## src/rtl/pipe_hazard_ctrl_if.sv

```systemverilog
// Pipeline-side bundle between the datapath and the hazard controller: ID/EX/MEM
// status coming in, stall/flush/bubble controls going back out.
interface pipe_hazard_ctrl_if;
   logic [4:0] id_rs1_addr;
   logic [4:0] id_rs2_addr;
   logic       id_uses_rs1;
   logic       id_uses_rs2;
   logic [4:0] ex_rd_addr;
   logic       ex_dmem_ren;
   logic       ex_redirect;
   logic       mem_dmem_req;
   logic       i_dmem_ready;
   logic       o_pc_stall;
   logic       o_ifid_stall;
   logic       o_ifid_flush;
   logic       o_idex_stall;
   logic       o_idex_flush;
   logic       o_exmem_stall;
   logic       o_memwb_bubble;

   // Datapath side: reports pipeline status, obeys the controls.
   modport master (
      output id_rs1_addr, id_rs2_addr, id_uses_rs1, id_uses_rs2, ex_rd_addr,
             ex_dmem_ren, ex_redirect, mem_dmem_req, i_dmem_ready,
      input  o_pc_stall, o_ifid_stall, o_ifid_flush, o_idex_stall, o_idex_flush,
             o_exmem_stall, o_memwb_bubble
   );

   // Controller side.
   modport slave (
      input  id_rs1_addr, id_rs2_addr, id_uses_rs1, id_uses_rs2, ex_rd_addr,
             ex_dmem_ren, ex_redirect, mem_dmem_req, i_dmem_ready,
      output o_pc_stall, o_ifid_stall, o_ifid_flush, o_idex_stall, o_idex_flush,
             o_exmem_stall, o_memwb_bubble
   );
endinterface

```

## src/rtl/pipe_hazard_ctrl.sv

```systemverilog
// Hazard controller for a 5-stage pipeline: load-use stalls, EX-resolved redirect
// flushes and data-memory wait stalls, with saturating stall/flush event counters.
module pipe_hazard_ctrl #(
   parameter int unsigned CNT_W       = 16,
   parameter int unsigned MEM_TIMEOUT = 64
) (
   input  logic               clk,
   input  logic               rst,
   pipe_hazard_ctrl_if.slave  bus,
   output logic               o_mem_timeout,
   output logic [CNT_W-1:0]   o_stall_cnt,
   output logic [CNT_W-1:0]   o_flush_cnt
);

   localparam int unsigned       WaitCntW = $clog2(MEM_TIMEOUT) + 1;
   localparam logic [WaitCntW-1:0] WaitLast = WaitCntW'(MEM_TIMEOUT - 1);

   typedef enum logic [0:0] {StRun, StMemWait} state_e;

   state_e              state_q, state_d;
   logic                pend_redir_q, pend_redir_d;
   logic [WaitCntW-1:0] wait_cnt_q, wait_cnt_d;
   logic                timeout_d;
   logic [CNT_W-1:0]    stall_cnt_d, flush_cnt_d;

   logic hz, mem_wait, stall_all, hz_stall, redir_flush;

   assign hz = bus.ex_dmem_ren && (bus.ex_rd_addr != 5'd0) &&
               ((bus.id_uses_rs1 && (bus.id_rs1_addr == bus.ex_rd_addr)) ||
                (bus.id_uses_rs2 && (bus.id_rs2_addr == bus.ex_rd_addr)));
   assign mem_wait = bus.mem_dmem_req & ~bus.i_dmem_ready;

   // Next state, wait bookkeeping and the combinational pipeline controls.
   always_comb begin
      state_d      = state_q;
      pend_redir_d = pend_redir_q;
      wait_cnt_d   = wait_cnt_q;
      timeout_d    = o_mem_timeout;
      stall_all    = 1'b0;
      hz_stall     = 1'b0;
      redir_flush  = 1'b0;

      if (mem_wait) begin
         // A dmem wait freezes everything and outranks redirect and load-use.
         stall_all = 1'b1;
         state_d   = StMemWait;
         if (state_q == StRun) begin
            wait_cnt_d = '0;
         end else begin
            // The redirecting instruction is held in EX; remember it for the exit cycle.
            if (bus.ex_redirect) pend_redir_d = 1'b1;
            if (wait_cnt_q == WaitLast) timeout_d = 1'b1;
            else                        wait_cnt_d = wait_cnt_q + WaitCntW'(1);
         end
      end else begin
         state_d      = StRun;
         pend_redir_d = 1'b0;
         // Redirect squashes the ID instruction, so its hazard no longer matters.
         if (bus.ex_redirect || pend_redir_q) redir_flush = 1'b1;
         else if (hz)                         hz_stall    = 1'b1;
      end

      bus.o_pc_stall     = rst & (stall_all | hz_stall);
      bus.o_ifid_stall   = rst & (stall_all | hz_stall);
      bus.o_ifid_flush   = rst & redir_flush;
      bus.o_idex_stall   = rst & stall_all;
      bus.o_idex_flush   = rst & (redir_flush | hz_stall);
      bus.o_exmem_stall  = rst & stall_all;
      bus.o_memwb_bubble = rst & stall_all;

      stall_cnt_d = o_stall_cnt;
      flush_cnt_d = o_flush_cnt;
      if (bus.o_pc_stall && !(&o_stall_cnt))   stall_cnt_d = o_stall_cnt + CNT_W'(1);
      if (bus.o_ifid_flush && !(&o_flush_cnt)) flush_cnt_d = o_flush_cnt + CNT_W'(1);
   end

   // State and counter registers, synchronous active-low reset.
   always_ff @(posedge clk) begin
      if (!rst) begin
         state_q       <= StRun;
         pend_redir_q  <= 1'b0;
         wait_cnt_q    <= '0;
         o_mem_timeout <= 1'b0;
         o_stall_cnt   <= '0;
         o_flush_cnt   <= '0;
      end else begin
         state_q       <= state_d;
         pend_redir_q  <= pend_redir_d;
         wait_cnt_q    <= wait_cnt_d;
         o_mem_timeout <= timeout_d;
         o_stall_cnt   <= stall_cnt_d;
         o_flush_cnt   <= flush_cnt_d;
      end
   end

endmodule

```

## src/flat_wrapper.sv

```systemverilog
// flat-port wrapper written by rule: the top's interface ports become plain ports
module pipe_hazard_ctrl_flat 
#(
   parameter int unsigned CNT_W       = 16,
   parameter int unsigned MEM_TIMEOUT = 64
)
  (clk, rst, o_mem_timeout, o_stall_cnt, o_flush_cnt, bus_id_rs1_addr, bus_id_rs2_addr, bus_id_uses_rs1, bus_id_uses_rs2, bus_ex_rd_addr, bus_ex_dmem_ren, bus_ex_redirect, bus_mem_dmem_req, bus_i_dmem_ready, bus_o_pc_stall, bus_o_ifid_stall, bus_o_ifid_flush, bus_o_idex_stall, bus_o_idex_flush, bus_o_exmem_stall, bus_o_memwb_bubble);
  pipe_hazard_ctrl_if bus_i ();
  input  logic clk;
  input  logic rst;
  output logic o_mem_timeout;
  output logic [CNT_W-1:0] o_stall_cnt;
  output logic [CNT_W-1:0] o_flush_cnt;
  input wire logic [$bits(bus_i.id_rs1_addr)-1:0] bus_id_rs1_addr;
  input wire logic [$bits(bus_i.id_rs2_addr)-1:0] bus_id_rs2_addr;
  input wire logic [$bits(bus_i.id_uses_rs1)-1:0] bus_id_uses_rs1;
  input wire logic [$bits(bus_i.id_uses_rs2)-1:0] bus_id_uses_rs2;
  input wire logic [$bits(bus_i.ex_rd_addr)-1:0] bus_ex_rd_addr;
  input wire logic [$bits(bus_i.ex_dmem_ren)-1:0] bus_ex_dmem_ren;
  input wire logic [$bits(bus_i.ex_redirect)-1:0] bus_ex_redirect;
  input wire logic [$bits(bus_i.mem_dmem_req)-1:0] bus_mem_dmem_req;
  input wire logic [$bits(bus_i.i_dmem_ready)-1:0] bus_i_dmem_ready;
  output wire logic [$bits(bus_i.o_pc_stall)-1:0] bus_o_pc_stall;
  output wire logic [$bits(bus_i.o_ifid_stall)-1:0] bus_o_ifid_stall;
  output wire logic [$bits(bus_i.o_ifid_flush)-1:0] bus_o_ifid_flush;
  output wire logic [$bits(bus_i.o_idex_stall)-1:0] bus_o_idex_stall;
  output wire logic [$bits(bus_i.o_idex_flush)-1:0] bus_o_idex_flush;
  output wire logic [$bits(bus_i.o_exmem_stall)-1:0] bus_o_exmem_stall;
  output wire logic [$bits(bus_i.o_memwb_bubble)-1:0] bus_o_memwb_bubble;
  assign bus_i.id_rs1_addr = bus_id_rs1_addr;
  assign bus_i.id_rs2_addr = bus_id_rs2_addr;
  assign bus_i.id_uses_rs1 = bus_id_uses_rs1;
  assign bus_i.id_uses_rs2 = bus_id_uses_rs2;
  assign bus_i.ex_rd_addr = bus_ex_rd_addr;
  assign bus_i.ex_dmem_ren = bus_ex_dmem_ren;
  assign bus_i.ex_redirect = bus_ex_redirect;
  assign bus_i.mem_dmem_req = bus_mem_dmem_req;
  assign bus_i.i_dmem_ready = bus_i_dmem_ready;
  assign bus_o_pc_stall = bus_i.o_pc_stall;
  assign bus_o_ifid_stall = bus_i.o_ifid_stall;
  assign bus_o_ifid_flush = bus_i.o_ifid_flush;
  assign bus_o_idex_stall = bus_i.o_idex_stall;
  assign bus_o_idex_flush = bus_i.o_idex_flush;
  assign bus_o_exmem_stall = bus_i.o_exmem_stall;
  assign bus_o_memwb_bubble = bus_i.o_memwb_bubble;
  pipe_hazard_ctrl #(.CNT_W(CNT_W), .MEM_TIMEOUT(MEM_TIMEOUT)) u_core (.clk(clk), .rst(rst), .bus(bus_i), .o_mem_timeout(o_mem_timeout), .o_stall_cnt(o_stall_cnt), .o_flush_cnt(o_flush_cnt));
endmodule
```

## config.mk

```make
export PLATFORM = asap7
export DESIGN_NAME = pipe_hazard_ctrl_flat
export DESIGN_NICKNAME = d
export VERILOG_FILES = /design/src/rtl/pipe_hazard_ctrl_if.sv /design/src/rtl/pipe_hazard_ctrl.sv /design/src/flat_wrapper.sv
export SDC_FILE = /design/constraint.sdc
export NUM_CORES = 1
export LEC_CHECK = 0
export BUFFER_PORTS_ARGS = -buffer_cell BUFx2_ASAP7_75t_R
export CAP_MARGIN = 15
export CORE_ASPECT_RATIO = 0.5
export CORE_MARGIN = 1.5
export CORE_UTILIZATION = 50
export CORNER = TC
export DETAILED_ROUTE_END_ITERATION = 6
export HOLD_SLACK_MARGIN = 5.0
export PLACE_DENSITY = 0.86
export SKIP_CTS_REPAIR_TIMING = 1
export SYNTH_ARGS = -nofsm -noshare
export SYNTH_HDL_FRONTEND = slang
export SYNTH_SLANG_ARGS = --single-unit
export TNS_END_PERCENT = 5
```

## constraint.sdc

```tcl
# times in ps, capacitances in fF
create_clock -name clk -period 420 [get_ports clk]
set_input_delay 0 -clock clk [delete_from_list [all_inputs] [get_ports clk]]
set_output_delay 0 -clock clk [all_outputs]
set_load 2 [all_outputs]
```

==> results of run 1 <==
registers in the layout (all words and copies together), names as in the netlist:
name,cells
u_core.o_flush_cnt,16
u_core.o_stall_cnt,16
u_core.wait_cnt_q,7
u_core.o_mem_timeout,1
u_core.pend_redir_q,1
u_core.state_q,1
stage by stage:
stage	cells	instance area [µm²]	hold slack, ps	power (µW)	setup WS (ps)
after floorplan	270	33.5	1.85	140	125
after global placement	361	38.3	26.6	146	103
after detailed placement	361	38.3	26.7	146	94.7
after CTS	369	39.4	-37.1	230	71.5
after global routing	376	39.9	8.68	236	55.6
final	376	39.9	7.45	231	70.4
how the worst max path moves through the flow:
| stage | start | endpoint | slack [ps] | cells after the start |
|---|---|---|---|---|
| floorplan | u_core.o_flush_cnt[0]$_SDFFE_PN0P_ | u_core.o_flush_cnt[6]$_SDFFE_PN0P_ | 125 | 6 |
| global placement | bus_ex_rd_addr[1] | u_core.o_stall_cnt[8]$_SDFFE_PN0P_ | 103 | 9 |
| detailed placement | u_core.pend_redir_q$_SDFFE_PN0P_ | u_core.o_stall_cnt[13]$_SDFFE_PN0P_ | 95 | 7 |
| CTS | u_core.pend_redir_q$_SDFFE_PN0P_ | bus_o_ifid_stall | 71 | 6 |
| global route | u_core.pend_redir_q$_SDFFE_PN0P_ | bus_o_ifid_stall | 56 | 6 |
| finish | u_core.pend_redir_q$_SDFFE_PN0P_ | bus_o_ifid_stall | 70 | 6 |
critical path: cells and delay by family, from the launching register on:
family	cells	cell delay, ps
DFF	1	61
AOI/OAI and AO/OA	1	33
buffers and inverters	3	129
and+or+nand+nor	2	67
cells in the final DEF, fill, tap and decap left out, types with 10 or more instances in the layout:
master                Yosys  layout
NAND2x1_ASAP7_75t_R      11      11
INVx1_ASAP7_75t_R        45      45
AO21x1_ASAP7_75t_R       14      14
XNOR2x2_ASAP7_75t_R      15      15
BUFx2_ASAP7_75t_R        12      70
AND3x1_ASAP7_75t_R       24      24
OR3x1_ASAP7_75t_R        11      11
OR4x1_ASAP7_75t_R        14      14
AND2x2_ASAP7_75t_R       10      10
DFFHQNx1_ASAP7_75t_R     42      42
OA21x2_ASAP7_75t_R       10      10
NOR2x1_ASAP7_75t_R       11      11
Yosys cell counts:
| library cell | n | area share (%) |
|---|---|---|
| XOR2x2_ASAP7_75t_R | 1 | 0.48 |
| OR3x1_ASAP7_75t_R | 11 | 2.9 |
| OR4x2_ASAP7_75t_R | 1 | 0.35 |
| AO33x2_ASAP7_75t_R | 1 | 0.44 |
| AOI21x1_ASAP7_75t_R | 3 | 1.0 |
| OAI21x1_ASAP7_75t_R | 8 | 2.8 |
| BUFx2_ASAP7_75t_R | 12 | 2.6 |
| OR3x2_ASAP7_75t_R | 2 | 0.61 |
| OA21x2_ASAP7_75t_R | 10 | 3.1 |
| BUFx6f_ASAP7_75t_R | 1 | 0.44 |
| OA211x2_ASAP7_75t_R | 6 | 2.1 |
| INVx1_ASAP7_75t_R | 45 | 5.9 |
| NOR2x2_ASAP7_75t_R | 1 | 0.44 |
| AOI211x1_ASAP7_75t_R | 4 | 2.1 |
| XNOR2x2_ASAP7_75t_R | 15 | 7.2 |
| OR2x2_ASAP7_75t_R | 4 | 1.0 |
| OR5x1_ASAP7_75t_R | 9 | 3.1 |
| NOR3x2_ASAP7_75t_R | 1 | 0.87 |
| AND3x1_ASAP7_75t_R | 24 | 6.3 |
| NOR3x1_ASAP7_75t_R | 3 | 1.4 |
| NAND2x1_ASAP7_75t_R | 11 | 2.9 |
| DFFHQNx1_ASAP7_75t_R | 42 | 37 |
| AO221x1_ASAP7_75t_R | 1 | 0.44 |
| AO21x1_ASAP7_75t_R | 14 | 3.7 |
| AND4x1_ASAP7_75t_R | 5 | 1.5 |
| OR4x1_ASAP7_75t_R | 14 | 4.3 |
| AND2x2_ASAP7_75t_R | 10 | 2.6 |
| NOR2x1_ASAP7_75t_R | 11 | 2.9 |
power groups by stage:
stage	registers [µW]	clock network [µW]	logic, µW
final	120	88.7	22.2
after global routing	120	92.8	23.2
after CTS	120	89.1	21.2
after detailed placement	125	0	21.2
after global placement	125	0	20.9
after floorplan	124	0	15.4
routing by layer:
metal  up-vias  track usage (%)  wire, µm  part of all wire (%)
M1        1050                -         -                     -
M2        1302             13.0       244                    36
M3         151             13.2       326                    48
M4          64             2.02        51                   7.5
M5           0             3.98        56                   8.2
M6           0                0         0                     0
M7           -                0         0                     0
kinds of logic (layout without fill, tap and decap cells):
family,Yosys count,count (layout),share of synthesized area (%)
AOI/OAI and AO/OA,47,47,15.6
xor gates and xnor gates,16,16,7.67
buffers and inverters,58,124,8.93
DFF,42,42,36.6
and+or+nand+nor,107,107,31.2
final cells by class:
cell class	count	share of cell area (%)
sequential	42	30.7
clock inverter	1	0.183
inverter	45	4.93
multi-input combinational	170	45.7
timing repair buffer	71	13.0
clock buffer	7	2.56
tap	40	2.92
==> metrics.md, run 1 <==
| Metric | Value |
|---|---|
| Overall track demand over capacity in global routing | `under 10%` |
| Net switching power | `~52 µW` |
| Effective utilization at floorplan | `between 50% and 60%` |
| Hold Crit Depth | `5` |
| Worst IR Drop VDD | `approximately 2.4 mV` |
| Slowest-stage cell, CP | `DFFHQNx1_ASAP7_75t_R` |
| Pins Over Slew Limit | `0` |
| Internal power component | `~180 µW` |
| Via count of the first global-routing pass | `around 2,400` |
| Number of register bits inferred by synthesis | `42` |
| Terminating pin of the worst hold path | `u_core.state_q$_SDFF_PN0_` |
| Area taken by multi-input logic gates | `~18 µm²` |
| Number of buffers created by CTS | `5` |
| Hold path startpoint | `bus_i_dmem_ready` |
| Period minus WS final | `around 350 ps` |
| Post-synth net total | `between 200 and 300` |
| Switching share of total power | `a little under a quarter` |
| Count of pins on the block boundary | `between 60 and 70` |
| Post-layout utilization of the core | `between 60% and 70%` |
| Longest individual stage delay on the worst path | `between 60 and 70 ps` |
| Pre-Repair DR Iteration Count | `3` |
| Critical path class | `register to output port` |
| Final sum of negative setup slack | `0 ps` |
| Worst-Skew Late Latency | `57 ps` |
| Number of standard-cell rows in the floorplan | `20` |
| Final wirelength | `a little under 700 µm` |
| Power per cell area | `approximately 5800 mW/mm²` |
| Portion of total power attributed to combinational logic | `9.6%` |
| Initial detailed-routing violation count | `68` |
| Clock tree root driver cell | `BUFx4_ASAP7_75t_R` |
| Power share of the clock group | `around two fifths` |
| Maxcap violations | `0` |
| Tcrit/Tclk final | `83.2%` |
| Type of the worst min-delay path | `input port to register` |
| Max Clk Rate | `roughly 2900 MHz` |
| RSZ-0062 raised after global routing | `no` |
| Post-synthesis cell area | `about 33 µm²` |
| Crit end category | `output port` |
| Die height | `slightly below 9 µm` |
| Number of failing hold endpoints at the final stage | `0` |
| Cell count after synthesis | `270` |
| Via count normalized by instance count | `6.83` |
| Die outline width | `approximately 15 µm` |
| Overall overflow remaining after global route | `0` |
| Data arrival, critical path | `350 ps` |
| Signed area change from the synthesized netlist to the final layout | `19.3%` |
| Setup Skew | `3.04 ps` |
| Share of final-layout standard cells stronger than drive strength 1 | `39.0%` |
| Least-Margin Pin Slew | `between 100 and 150 ps` |
| Antenna diode instance count | `0` |
| Fillers | `between 300 and 400` |
| Maximum fanout along the worst path | `13` |
| Launch point of the worst reg-to-reg path | `u_core.pend_redir_q$_SDFFE_PN0P_` |
| Global-route wire length before repair | `roughly 1100 µm` |
| Result of the run | `finished clean` |
| Avg Cell Area, Syn | `between 0.1 and 0.15 µm²` |
| Clock tree from TritonCTS | `done` |
| Total Die Area | `128 µm²` |
| Pin count of the biggest net entering global routing | `35` |
| # nets final | `358` |
| Core Area | `62.4 µm²` |
| Category of the worst setup path launch point | `register` |
| Remaining max-slew budget at the tightest pin | `61.3%` |
| Clock slew at reported path FFs | `between 20 and 30 ps` |
| Worst reg2reg setup slack | `93 ps` |
| LEAKAGE | `0.0373 µW` |
| Distinct cell type count after synthesis | `28` |
| FF-to-FF path depth | `7` |
| Number of buffers on the longest clock path | `2` |
| Sequential cell area | `roughly 12 µm²` |
| Critical path, cell by cell | `AND3x1 -> AND4x1 -> AOI21x1 -> INVx1 -> BUFx3 -> BUFx2` |
| Share of the yosys chip area belonging to registers | `a little over a third` |
| Count of endpoints failing setup in the final report | `0` |
| Hpwl dp | `between 500 and 600 µm` |
| Routed via count | `2,567` |
| Part of the total power dissipated in sequential elements | `around half` |
| Gpl congestion | `between 0.5 and 0.6` |
| H-tree level count | `2` |
| Capture point of the worst reg-to-reg path | `u_core.o_stall_cnt[13]$_SDFFE_PN0P_` |
| Count of buffers from port buffering | `between 60 and 70` |
| Worst Path Required | `between 400 and 500 ps` |
| Antenna Nets Post-Route | `0` |
| Number of remaining DRC errors | `0` |
| Wire per inst | `~1.8 µm` |
| Clk sink count | `42` |
| Ys Warns | `1` |
Power figures use the tool's default switching activity.
==> run 2: changes to the inputs <==
--- a/config.mk
+++ b/config.mk
@@ -9,11 +9,11 @@
 export CAP_MARGIN = 15
 export CORE_ASPECT_RATIO = 0.5
 export CORE_MARGIN = 1.5
-export CORE_UTILIZATION = 50
+export CORE_UTILIZATION = 49
 export CORNER = TC
 export DETAILED_ROUTE_END_ITERATION = 6
 export HOLD_SLACK_MARGIN = 5.0
-export PLACE_DENSITY = 0.86
+export PLACE_DENSITY = 0.88
 export SKIP_CTS_REPAIR_TIMING = 1
 export SYNTH_ARGS = -nofsm -noshare
 export SYNTH_HDL_FRONTEND = slang
==> constraint.sdc (replaced) <==
# times in ps, capacitances in fF
create_clock -name clk -period 316 [get_ports clk]
set_input_delay 0 -clock clk [delete_from_list [all_inputs] [get_ports clk]]
set_output_delay 0 -clock clk [all_outputs]
set_load 2 [all_outputs]
==> run 2 against run 1 <==
Via count rose by 7.9%. Clock skew up 0.19 ps. Critical path depth unchanged. First-iteration DRC count decreased by 31%. Sequential power is 32% higher. Register-to-register slack lost 80 ps. Setup slack worse by 57 ps. Combinational power grew 50%. Largest cell class unchanged. Design area grew 4.8%. Global-route usage is 0.16 points higher. Die area grew 1.5%.
==> metrics.md, run 2 (synthesis gave the netlist of run 1 again) <==
| Metric | Value |
|---|---|
| Clk sink count | `42 (unchanged)` |
| Remaining max-slew budget at the tightest pin | `80.5% (was 61.3%)` |
| Max Clk Rate | `about 3300 MHz` |
| Number of standard-cell rows in the floorplan | `21 (was 20)` |
| Slowest-stage cell, CP | `DFFHQNx1_ASAP7_75t_R (unchanged)` |
| Number of remaining DRC errors | `0 (unchanged)` |
| Die height | `8.84 µm (was 8.79 µm)` |
| Overall overflow remaining after global route | `0 (unchanged)` |
| Power per cell area | `7370 mW/mm² (was 5780 mW/mm²)` |
| H-tree level count | `2 (unchanged)` |
| Highest routed metal layer | `M5 (unchanged)` |
| CP Buf/Inv Count | `0 (was 3)` |
| Wire length on M3 | `388 µm (was 326 µm)` |
| Final wirelength | `725 µm (was 680 µm)` |
| Count of buffers from port buffering | `62 (unchanged)` |
| Initial detailed-routing violation count | `47 (was 68)` |
| Detail Route M4 WL | `53 µm (was 51 µm)` |
| Clock slew at reported path FFs | `25 ps (about the same)` |
| Number of buffers on the longest clock path | `2 (unchanged)` |
| Effective utilization at floorplan | `50.6% (was 53.6%)` |
| Least-Margin Pin Slew | `62.4 ps (was 124 ps)` |
| Crit path max-delay family | `simple AND/OR/NAND/NOR gates (was buffers and inverters)` |
| Longest individual stage delay on the worst path | `62 ps (was 61 ps)` |
| Overall Power | `308 µW (was 231 µW)` |
| Count of endpoints failing setup in the final report | `0 (unchanged)` |
| Clock tree from TritonCTS | `done (unchanged)` |
| Detailed-routing wirelength on M2 | `235 µm (was 244 µm)` |
| Antenna Nets Post-Route | `0 (unchanged)` |
| Count of pins on the block boundary | `63 (unchanged)` |
| Signed area change from the synthesized netlist to the final layout | `25.0% (was 19.3%)` |
| Share of final-layout standard cells stronger than drive strength 1 | `42.7% (was 39.0%)` |
| # nets final | `380 (was 358)` |
| Data arrival, critical path | `356 ps (was 350 ps)` |
| Launch point of the worst reg-to-reg path | `u_core.o_flush_cnt[4]$_SDFFE_PN0P_ (was u_core.pend_redir_q$_SDFFE_PN0P_)` |
| Type of the worst min-delay path | `input port to register (unchanged)` |
| Worst Path Required | `369 ps (was 420 ps)` |
| Hpwl dp | `558 µm (was 539 µm)` |
| Worst IR Drop VDD | `3.82 mV (was 2.44 mV)` |
| Worst-Skew Late Latency | `57 ps (about the same)` |
| Antenna diode instance count | `0 (unchanged)` |
| Via count of the first global-routing pass | `2,672 (was 2,430)` |
| Global-route wire length before repair | `1150 µm (was 1110 µm)` |
| Crit end category | `register (was output port)` |
| Critical path, cell by cell | `OR5x1 -> OR5x1 -> NOR2x2 -> OR4x1 -> XNOR2x2 -> AND2x2 (was AND3x1 -> AND4x1 -> AOI21x1 -> INVx1 -> BUFx3 -> BUFx2)` |
| Die outline width | `14.7 µm (was 14.6 µm)` |
| Total Die Area | `130 µm² (was 128 µm²)` |
| CP most frequent cell | `OR5x1_ASAP7_75t_R` |
| Core Area | `66.1 µm² (was 62.4 µm²)` |
| Critical path class | `register to register (was register to output port)` |
| Most common cell after layout, fill and taps aside | `BUFx2_ASAP7_75t_R (unchanged)` |
| Routed via count | `2,770 (was 2,567)` |
| Via count normalized by instance count | `6.93 (was 6.83)` |
| Final sum of negative setup slack | `0 ps (unchanged)` |
| Maximum fanout along the worst path | `8 (was 13)` |
| Gpl congestion | `0.535 (was 0.546)` |
| Pins Over Slew Limit | `0 (unchanged)` |
| LEAKAGE | `0.0411 µW (was 0.0373 µW)` |
| Period minus WS final | `between 300 and 400 ps` |
| Category of the worst setup path launch point | `register (unchanged)` |
| Leading cell types in the layout, fill and taps excluded | `74 x BUFx2_ASAP7_75t_R, 45 x INVx1_ASAP7_75t_R, 42 x DFFHQNx1_ASAP7_75t_R (was 70 x BUFx2_ASAP7_75t_R, 45 x INVx1_ASAP7_75t_R, 42 x DFFHQNx1_ASAP7_75t_R)` |
| Maxcap violations | `0 (unchanged)` |
| Pin count of the biggest net entering global routing | `28 (was 35)` |
| Clock tree root driver cell | `BUFx4_ASAP7_75t_R (unchanged)` |
| Setup Skew | `3.23 ps (was 3.04 ps)` |
| Number of failing hold endpoints at the final stage | `0 (unchanged)` |
| Overall track demand over capacity in global routing | `6.71% (was 6.55%)` |
| Wire per inst | `1.81 µm (about the same)` |
| Hold path startpoint | `bus_mem_dmem_req (was bus_i_dmem_ready)` |
| Number of buffers created by CTS | `5 (unchanged)` |
| Top Registers | `u_core.o_flush_cnt (16), u_core.o_stall_cnt (16), u_core.wait_cnt_q (7) (unchanged)` |
| First element of the critical path | `u_core.o_flush_cnt[4]$_SDFFE_PN0P_ (was u_core.pend_redir_q$_SDFFE_PN0P_)` |
| RSZ-0062 raised after global routing | `no (unchanged)` |
| Result of the run | `finished clean (unchanged)` |
| Tcrit/Tclk final | `between 90% and 100%` |
| Pre-Repair DR Iteration Count | `2 (was 3)` |
## run 2: power by group
| group | internal, µW | switching (µW) | leakage [µW] | total [µW] |
|---|---|---|---|---|
| clock network | 64.5 | 52.5 | 0.00146 | 117 |
| logic | 16.9 | 16.4 | 0.0304 | 33.3 |
| registers | 157 | 0.638 | 0.00920 | 158 |
| total | 239 | 69.6 | 0.0411 | 308 |
## run 2: worst reg2reg max path: stages (launching register included)
cell and delay (ps):
DFFHQNx1_ASAP7_75t_R 62, OR5x1_ASAP7_75t_R 60, OR5x1_ASAP7_75t_R 61, NOR2x2_ASAP7_75t_R 27, OR4x1_ASAP7_75t_R 33, XNOR2x2_ASAP7_75t_R 38, AND2x2_ASAP7_75t_R 19
## run 2: metal layers
| layer | global-route usage (%) | vias to the layer above |
|---|---|---|
| M3 | 15.3 | 176 |
| M2 | 12.4 | 1437 |
| M6 | 0 | 0 |
| M4 | 1.69 | 63 |
| M7 | 0 | - |
| M5 | 3.01 | 0 |
| M1 | - | 1094 |
## run 2: worst paths after layout
kind | endpoint | slack, ps | cells past startpoint
hold / removal | u_core.pend_redir_q$_SDFFE_PN0P_ | 15 | 4
setup / recovery | u_core.o_flush_cnt[2]$_SDFFE_PN0P_ | 13 | 6
hold reg to reg | u_core.wait_cnt_q[6]$_SDFFE_PN0P_ | 66 | 2
setup reg to reg | u_core.o_flush_cnt[2]$_SDFFE_PN0P_ | 13 | 6
## run 2: per-stage QoR
| stage | utilization (%) | instances | instance area, µm² | hold slack [ps] | setup WS, ps |
|---|---|---|---|---|---|
| 6_report | 63.2 | 400 | 41.8 | 14.8 | 13.3 |
| 5_1_grt | 63.2 | 400 | 41.8 | 13.1 | 6.07 |
| 4_1_cts | 62.0 | 389 | 41.0 | -37.4 | 14.3 |
| 3_5_place_dp | 60.4 | 381 | 39.9 | 26.4 | 19.1 |
| 3_3_place_gp | 60.4 | 381 | 39.9 | 26.4 | 25.9 |
| 2_1_floorplan | - | 270 | 33.5 | 1.85 | 21.3 |
## run 2: layout make-up
type,count,area [µm²]
clock buffer,7,1.02
clock inverter,1,0.0729
fill,333,24.3
inverter,45,1.97
multi-input combinational,170,18.2
sequential,42,12.2
tap,42,1.22
timing repair buffer,93,7.07
